<file path="src/rtl/arith_pkg.sv">
// Shared arithmetic definitions: mode encoding for add/subtract and the
// ceiling-division helper used to size pipelined datapaths.
package arith_pkg;

    localparam logic MODE_ADD = 1'b0;
    localparam logic MODE_SUB = 1'b1;

    function automatic int ceil_div(input int num, input int den);
        return (num + den - 1) / den;
    endfunction

endpackage

</file>
<file path="src/rtl/pipelined_adder_slice.sv">
// N-bit ripple-carry slice built from full-adder cells. Besides the sum and
// carry-out it exposes the carry into its MSB so the owner can form signed
// overflow without re-deriving it.
module adder_slice #(
    parameter int N = 4
) (
    input  logic [N-1:0] a,
    input  logic [N-1:0] b,
    input  logic         ci,
    output logic [N-1:0] s,
    output logic         co,
    output logic         cm
);

    logic [N:0] carry;

    // Ripple chain: each cell produces its sum bit and the carry for the next.
    always_comb begin
        s        = '0;
        carry    = '0;
        carry[0] = ci;
        for (int i = 0; i < N; i++) begin
            s[i]       = a[i] ^ b[i] ^ carry[i];
            carry[i+1] = (a[i] & b[i]) | (carry[i] & (a[i] ^ b[i]));
        end
        co = carry[N];
        cm = carry[N-1];
    end

endmodule

</file>
<file path="src/rtl/pipelined_adder.sv">
// Pipelined adder/subtractor. The WIDTH-bit operation is cut into CHUNK-bit
// slices; stage k resolves slice k and registers its carry for stage k+1.
// Operands not yet consumed and result bits already produced ride along in
// the same stage registers. A single advance enable moves the whole pipe, so
// a stalled output freezes every stage (no bubble collapsing).
module pipelined_adder
    import arith_pkg::*;
#(
    parameter int WIDTH = 14,
    parameter int CHUNK = 4
) (
    input  logic             clk,
    input  logic             reset,
    input  logic             in_valid,
    output logic             in_ready,
    input  logic [WIDTH-1:0] a,
    input  logic [WIDTH-1:0] b,
    input  logic             cin,
    input  logic             sub,
    output logic             out_valid,
    input  logic             out_ready,
    output logic [WIDTH-1:0] sum,
    output logic             cout,
    output logic             ovf
);

    localparam int STAGES = ceil_div(WIDTH, CHUNK);

    logic             adv;
    logic [WIDTH-1:0] b_eff;
    logic             c_first;

    // Per-stage next-state (_d) and registered (_q) values.
    logic [WIDTH-1:0] a_d   [STAGES];
    logic [WIDTH-1:0] a_q   [STAGES];
    logic [WIDTH-1:0] b_d   [STAGES];
    logic [WIDTH-1:0] b_q   [STAGES];
    logic [WIDTH-1:0] s_d   [STAGES];
    logic [WIDTH-1:0] s_q   [STAGES];
    logic             c_d   [STAGES];
    logic             c_q   [STAGES];
    logic             ovf_d [STAGES];
    logic             ovf_q [STAGES];
    logic             v_d   [STAGES];
    logic             v_q   [STAGES];

    // Subtraction is A + ~B + 1: invert B once at the input, force carry-in.
    always_comb begin
        b_eff   = (sub == MODE_SUB) ? ~b : b;
        c_first = (sub == MODE_SUB) ? 1'b1 : cin;
    end

    // The pipe moves whenever the output slot is empty or being drained.
    assign adv       = out_ready | ~v_q[STAGES-1];
    assign in_ready  = adv;
    assign out_valid = v_q[STAGES-1];
    assign sum       = s_q[STAGES-1];
    assign cout      = c_q[STAGES-1];
    assign ovf       = ovf_q[STAGES-1];

    for (genvar k = 0; k < STAGES; k++) begin : g_stage
        localparam int LO = k * CHUNK;
        localparam int N  = (k == STAGES - 1) ? (WIDTH - LO) : CHUNK;

        logic [WIDTH-1:0] a_in;
        logic [WIDTH-1:0] b_in;
        logic [WIDTH-1:0] s_in;
        logic             c_in;
        logic             v_in;
        logic [N-1:0]     sl_s;
        logic             sl_co;
        logic             sl_cm;

        if (k == 0) begin : g_first
            assign a_in = a;
            assign b_in = b_eff;
            assign s_in = '0;
            assign c_in = c_first;
            assign v_in = in_valid;
        end else begin : g_next
            assign a_in = a_q[k-1];
            assign b_in = b_q[k-1];
            assign s_in = s_q[k-1];
            assign c_in = c_q[k-1];
            assign v_in = v_q[k-1];
        end

        adder_slice #(
            .N (N)
        ) u_slice (
            .a  (a_in[LO +: N]),
            .b  (b_in[LO +: N]),
            .ci (c_in),
            .s  (sl_s),
            .co (sl_co),
            .cm (sl_cm)
        );

        // Resolve this slice; everything else passes through unchanged.
        // Overflow is only meaningful at the last stage, where the slice MSB
        // is the word MSB.
        always_comb begin
            a_d[k]           = a_in;
            b_d[k]           = b_in;
            s_d[k]           = s_in;
            s_d[k][LO +: N]  = sl_s;
            c_d[k]           = sl_co;
            ovf_d[k]         = sl_cm ^ sl_co;
            v_d[k]           = v_in;
        end
    end

    // Pipeline registers: only valid bits are reset; data loads on advance.
    always_ff @(posedge clk) begin
        for (int k = 0; k < STAGES; k++) begin
            if (reset) begin
                v_q[k] <= 1'b0;
            end else if (adv) begin
                v_q[k] <= v_d[k];
            end
            if (adv) begin
                a_q[k]   <= a_d[k];
                b_q[k]   <= b_d[k];
                s_q[k]   <= s_d[k];
                c_q[k]   <= c_d[k];
                ovf_q[k] <= ovf_d[k];
            end
        end
    end

endmodule

</file>
<file path="config.mk">
export PLATFORM = asap7
export DESIGN_NAME = pipelined_adder
export DESIGN_NICKNAME = d
export VERILOG_FILES = /design/src/rtl/arith_pkg.sv /design/src/rtl/pipelined_adder_slice.sv /design/src/rtl/pipelined_adder.sv
export SDC_FILE = /design/constraint.sdc
export NUM_CORES = 1
export LEC_CHECK = 0
export BUFFER_PORTS_ARGS = -buffer_cell BUFx2_ASAP7_75t_R
export CELL_PAD_IN_SITES_DETAIL_PLACEMENT = 1
export CELL_PAD_IN_SITES_GLOBAL_PLACEMENT = 1
export CORE_MARGIN = 1.5
export CORE_UTILIZATION = 45
export CORNER = BC
export CTS_BUF_LIST = BUFx8_ASAP7_75t_R
export DETAILED_ROUTE_END_ITERATION = 6
export PLACE_DENSITY_LB_ADDON = 0.1
export SETUP_SLACK_MARGIN = 40.0
export SKIP_LAST_GASP = 1
export SLEW_MARGIN = 20
export SYNTH_ARGS = -nofsm -noshare
export SYNTH_HDL_FRONTEND = slang
export SYNTH_SLANG_ARGS = --single-unit
export TNS_END_PERCENT = 50
</file>
<file path="constraint.sdc">
# times in ps, capacitances in fF
create_clock -name clk -period 640 [get_ports clk]
set_input_delay 96 -clock clk [delete_from_list [all_inputs] [get_ports clk]]
set_output_delay 96 -clock clk [all_outputs]
set_load 2 [all_outputs]
</file>
# Word-level counts from Yosys, hierarchy flattened
# Memories as Yosys holds them, arrays and structs flattened.
# Cells that the tools add are included.
# totals
ff_bits	0
ram_bits	180
in_bits	34
output_inout_bits	18
memories	6
# classes
n_mux	12
n_bitwise	81
# memory_table
name	depth	width	read_ports	rd_clocked_by_memory_dff	wr	line	text
a_q	4	14	3	0	4	pipelined_adder.sv:35	logic [WIDTH-1:0] a_q [STAGES];
b_q	4	14	3	0	4	pipelined_adder.sv:37	logic [WIDTH-1:0] b_q [STAGES];
s_q	4	14	4	0	4	pipelined_adder.sv:39	logic [WIDTH-1:0] s_q [STAGES];
c_q	4	1	4	0	4	pipelined_adder.sv:41	logic c_q [STAGES];
ovf_q	4	1	1	0	4	pipelined_adder.sv:43	logic ovf_q [STAGES];
v_q	4	1	4	0	4	pipelined_adder.sv:45	logic v_q [STAGES];
# ops
cell	count
XOR 1 bit	32
AND 1 bit	28
bitwise OR 1 bit	19
two-way mux 14 bit	1
inverter 14 bit	1
two-way mux 1 bit	11
inverter 1 bit	1

# Longest topological paths before layout
# logic_depth
depth_word	12
mapped_depth	11
mapped_depth_nobuf	10

# Cells and area by module
# From an unflattened synthesis, not the netlist that was laid out.
# unflattened
hier_cells	395
area_unflattened_um2	54.762
# by_module_without_submodules
mod	n_inst	cells_per_inst	area_each_um2	seq_area_each_um2
pipelined_adder	1	353	49.864	24.203
adder_slice (g_stage[0].u_slice ...)	3	12	1.400	0.000
adder_slice (g_stage[3].u_slice)	1	6	0.700	0.000

# Least setup slack after synthesis
# Ideal clock, no wire load.
# synth_timing
path_kind	input to register
startpoint	input port sub
endpoint	memory s_q[0][3]
t_arrival_ps	296.8
t_required_ps	624.8
path_slack_ps	328.1
stages	11
path_buffers	2
cell_sequence	BUFx6f BUFx4f XOR2x2 FAx1 INVx1 FAx1 INVx1 FAx1 FAx1 OA21x2 AO21x1
# synth_rtl
item	line	text
start, declared	pipelined_adder.sv:19	input logic sub,
end, declared	pipelined_adder.sv:39	

# Worst setup path after layout
# layout_timing
startpoint	input port out_ready
endpoint	output port in_ready
# layout_between
elab_chain_cells	1
# layout_rtl
item	line	text
start, declared	pipelined_adder.sv:21	input logic out_ready,
bitwise OR 1 bit	pipelined_adder.sv:54	assign adv = out_ready | ~v_q[STAGES-1];
end, declared	pipelined_adder.sv:15	output logic in_ready,
# Every way passes these cells.

==> impl_summary.log <==
INFO  metric pin_count_of_the_biggest_net_entering_global_routing = between 60 and 70
INFO  metric timing.setup.critical_path_class = in2out
INFO  metric first_global_vias = 3077
INFO  metric finalCriticalPeriod = 336.8 ps
INFO  metric first_pass_grt_wire_length = 1467 um
INFO  metric non_filler_cells_in_the_finished_layout = between 400 and 500
INFO  metric place_hpwl = a little under 600 um
INFO  metric end_kind = output port
INFO  metric cp.arrival = 241 ps
INFO  metric final-setup-viol-count = 0
INFO  metric antenna_violating_nets_post_route = 0
INFO  metric rrSetupSlack = between 400 and 500 ps
INFO  metric count_of_hold_fix_buffers_inserted_at_cts = 0
INFO  metric slew_headroom = a little over half
INFO  metric timing.rr.start = v_q[1][1]
INFO  metric core_region_area = approximately 110 um^2
INFO  metric mappedNetlistArea = around 53 um^2
INFO  metric timing.critical_path.fanout_max = 31
INFO  metric netlist-cell-type-count = 18
INFO  metric cp_startpoint = out_ready
INFO  metric gp_routability_congestion = about 0.53
INFO  metric endpoint = in_ready
INFO  metric io_pins = 52
INFO  metric placementRows = 39
INFO  metric start_util = between 40% and 50%
INFO  metric syn2layout_area_growth = 11.00%
INFO  metric num_vias = between 3000 and 4000
INFO  metric synth_fp_nets = roughly 410
INFO  metric timing_worst_slew_pin_value = approximately 150 ps
INFO  metric post_cts_resize_count = 0
INFO  metric fp.dieW = between 10 and 15 um
INFO  metric grt_setup_unrepaired = false
INFO  metric synth_area_per_cell = roughly 0.14 um^2
INFO  metric rr_worst_depth = 3
INFO  metric wirelength = between 800 and 900 um
INFO  metric fin_ws = ~300 ps
INFO  metric wl_per_cell = approximately 1.7 um
INFO  metric detail_route.drc_violations = 0
INFO  metric chip_height = between 10 and 15 um
INFO  metric place.detailed.instances = between 400 and 500
INFO  metric drt_pass1_iterations = 4
INFO  metric power-per-cell-area = roughly 11000 nW/um^2
INFO  metric grt_usage = between 5 and 6%
INFO  metric final-max-slew-violation-count = 0
INFO  metric power.ir.vdd_worst = between 0.004 and 0.005 V
INFO  metric ys_seq_elements = 83
INFO  metric clk_transition_reported_paths = around 12 ps
INFO  metric final.hold.worst_slack = between 30 and 40 ps
INFO  metric power_leakage = approximately 31 nW
INFO  metric run_status = finished clean
INFO  metric yosysSeqAreaShare = 45.89%
INFO  metric total_overflow_reported_by_the_global_router = 0
INFO  metric final_min_period_over_clock_period = 52.62%
INFO  metric layout-drive-gt1-share = 38.73%
INFO  metric hp-class = reg2reg
INFO  metric crit_path_start_kind = input pin
INFO  metric n_antenna_cell = 0
INFO  metric worst_clock_skew = about 2.1 ps
INFO  metric cts_inserted_buffers = 9
INFO  metric critical_path_required = roughly 540 ps
INFO  metric drt-initial-drc-count = 39
INFO  metric power.total = about 620 uW
INFO  metric post_place_setup_slack = ~310 ps
INFO  metric maxcap_viol_count = 0
INFO  metric hold_viol_final = 0
INFO  metric synth_warnings = 1
INFO  metric vias_per_cell = ~6.3
INFO  metric placement.io_buffers = slightly above 50
INFO  metric tritoncts_clock_tree = done
INFO  metric die_area = ~190 um^2
INFO  metric cts.path.max_buffers = 2
INFO  metric critical_path.reg2reg.endpoint = b_q[0][7]
INFO  metric achievable-frequency = ~3000 MHz
INFO  metric worst_skew_pair.late_latency = between 40 and 50 ps
INFO  metric root_buffer = BUFx8_ASAP7_75t_R
INFO  metric cts_htree_levels = 3
INFO  metric post_cts_setup_repair_buffer_count = 0
INFO  metric clock-sinks = between 80 and 90
INFO  metric design.final.nets = approximately 450
INFO  metric syn-instance-count = 366
INFO  metric total_negative_slack = 0 ps
[how the worst min path moves through the flow]
stage / cells past startpoint / to / startpoint
global placement: 1 / s_q[0][0] / s_q[0][0]
detailed placement: 1 / s_q[1][2] / s_q[1][2]
global route: 1 / s_q[1][7] / s_q[1][7]
floorplan: 1 / s_q[0][0] / s_q[0][0]
CTS: 1 / s_q[1][2] / s_q[1][2]
finish: 1 / s_q[1][7] / s_q[1][7]
[where the power goes]
group,internal (mW),leakage [nW],switching (mW)
Combinational,0.0917,16.7,0.0783
Clock,0.0808,1.89,0.0698
Sequential,0.270,12.6,0.0289
[layout by cell type, fill, tap and decap left out, types with 3 or more instances in the layout]
cell type,synthesis,routed
INVx1_ASAP7_75t_R,57,58
OR3x1_ASAP7_75t_R,12,12
AOI21x1_ASAP7_75t_R,29,29
BUFx3_ASAP7_75t_R,11,3
INVx2_ASAP7_75t_R,1,3
BUFx2_ASAP7_75t_R,7,51
XNOR2x2_ASAP7_75t_R,12,12
DFFHQNx1_ASAP7_75t_R,83,82
BUFx8_ASAP7_75t_R,0,11
OA21x2_ASAP7_75t_R,70,70
FAx1_ASAP7_75t_R,14,14
OAI21x1_ASAP7_75t_R,41,41
AO21x1_ASAP7_75t_R,12,12
XOR2x2_ASAP7_75t_R,3,3
[worst max-delay path: stages]
cell and delay, ps:
BUFx2_ASAP7_75t_R 43, NOR2x2_ASAP7_75t_R 18, INVx2_ASAP7_75t_R 41, BUFx2_ASAP7_75t_R 28
[Yosys cell counts]
library cell          number  area [um^2]
XNOR2x2_ASAP7_75t_R       12        1.925
XOR2x2_ASAP7_75t_R         3       0.4811
OR2x2_ASAP7_75t_R          1      0.08748
BUFx6f_ASAP7_75t_R         3       0.4374
OAI21x1_ASAP7_75t_R       41        4.782
AOI21x1_ASAP7_75t_R       29        3.383
OA21x2_ASAP7_75t_R        70        7.144
INVx1_ASAP7_75t_R         57        2.493
INVx2_ASAP7_75t_R          1      0.05832
AO21x1_ASAP7_75t_R        12        1.050
NOR2x2_ASAP7_75t_R         1       0.1458
OR3x1_ASAP7_75t_R         12        1.050
BUFx4f_ASAP7_75t_R         7       0.8165
DFFHQNx1_ASAP7_75t_R      83        24.20
BUFx3_ASAP7_75t_R         11       0.9623
FAx1_ASAP7_75t_R          14        2.858
BUFx2_ASAP7_75t_R          7       0.5103
AOI211x1_ASAP7_75t_R       2       0.3499
[routing by layer]
layer / vias up / wire length [um] / track usage (%)
M1: 1229 / - / -
M2: 1671 / 371 / 13.16
M3: 105 / 377 / 10.27
M4: 40 / 57 / 2.593
M5: 0 / 43 / 2.704
M6: 0 / 0 / 0
M7: - / 0 / 0
[flip-flops by register name, summed over array words and instances, names as in the netlist]
signal / cells
v_q: 4
s_q: 38
ovf_q: 1
a_q: 18
c_q: 4
b_q: 18
[cells by family after synthesis]
kind of cell,Yosys count,share of synthesized area [%]
AO/OA/AOI/OAI,154,31.68
XOR/XNOR,15,4.562
adder cells (fa/ha/maj),14,5.419
buffers and inverters,86,10.01
flip-flops,83,45.89
AND/OR/NAND/NOR,14,2.433
[metrics by stage]
stage | utilization [%] | instance area [um^2]
after global placement | 49.49 | 56.28
after detailed placement | 49.49 | 56.28
final | 51.47 | 58.54
after floorplan | - | 52.74
after CTS | 51.47 | 58.54
after global routing | 51.47 | 58.54
[final cells by class]
| type | count | area [um^2] |
|---|---|---|
| fillers | 735 | 55.19 |
| flip-flops and latches | 83 | 24.22 |
| multi-input cells | 197 | 23.26 |
| repair buffers | 54 | 3.980 |
| inverters | 58 | 2.552 |
| well taps | 78 | 2.274 |
| clock buffers | 11 | 1.925 |
| clock inverters | 5 | 0.3353 |
Note: power is estimated with default switching activity, not from simulation.
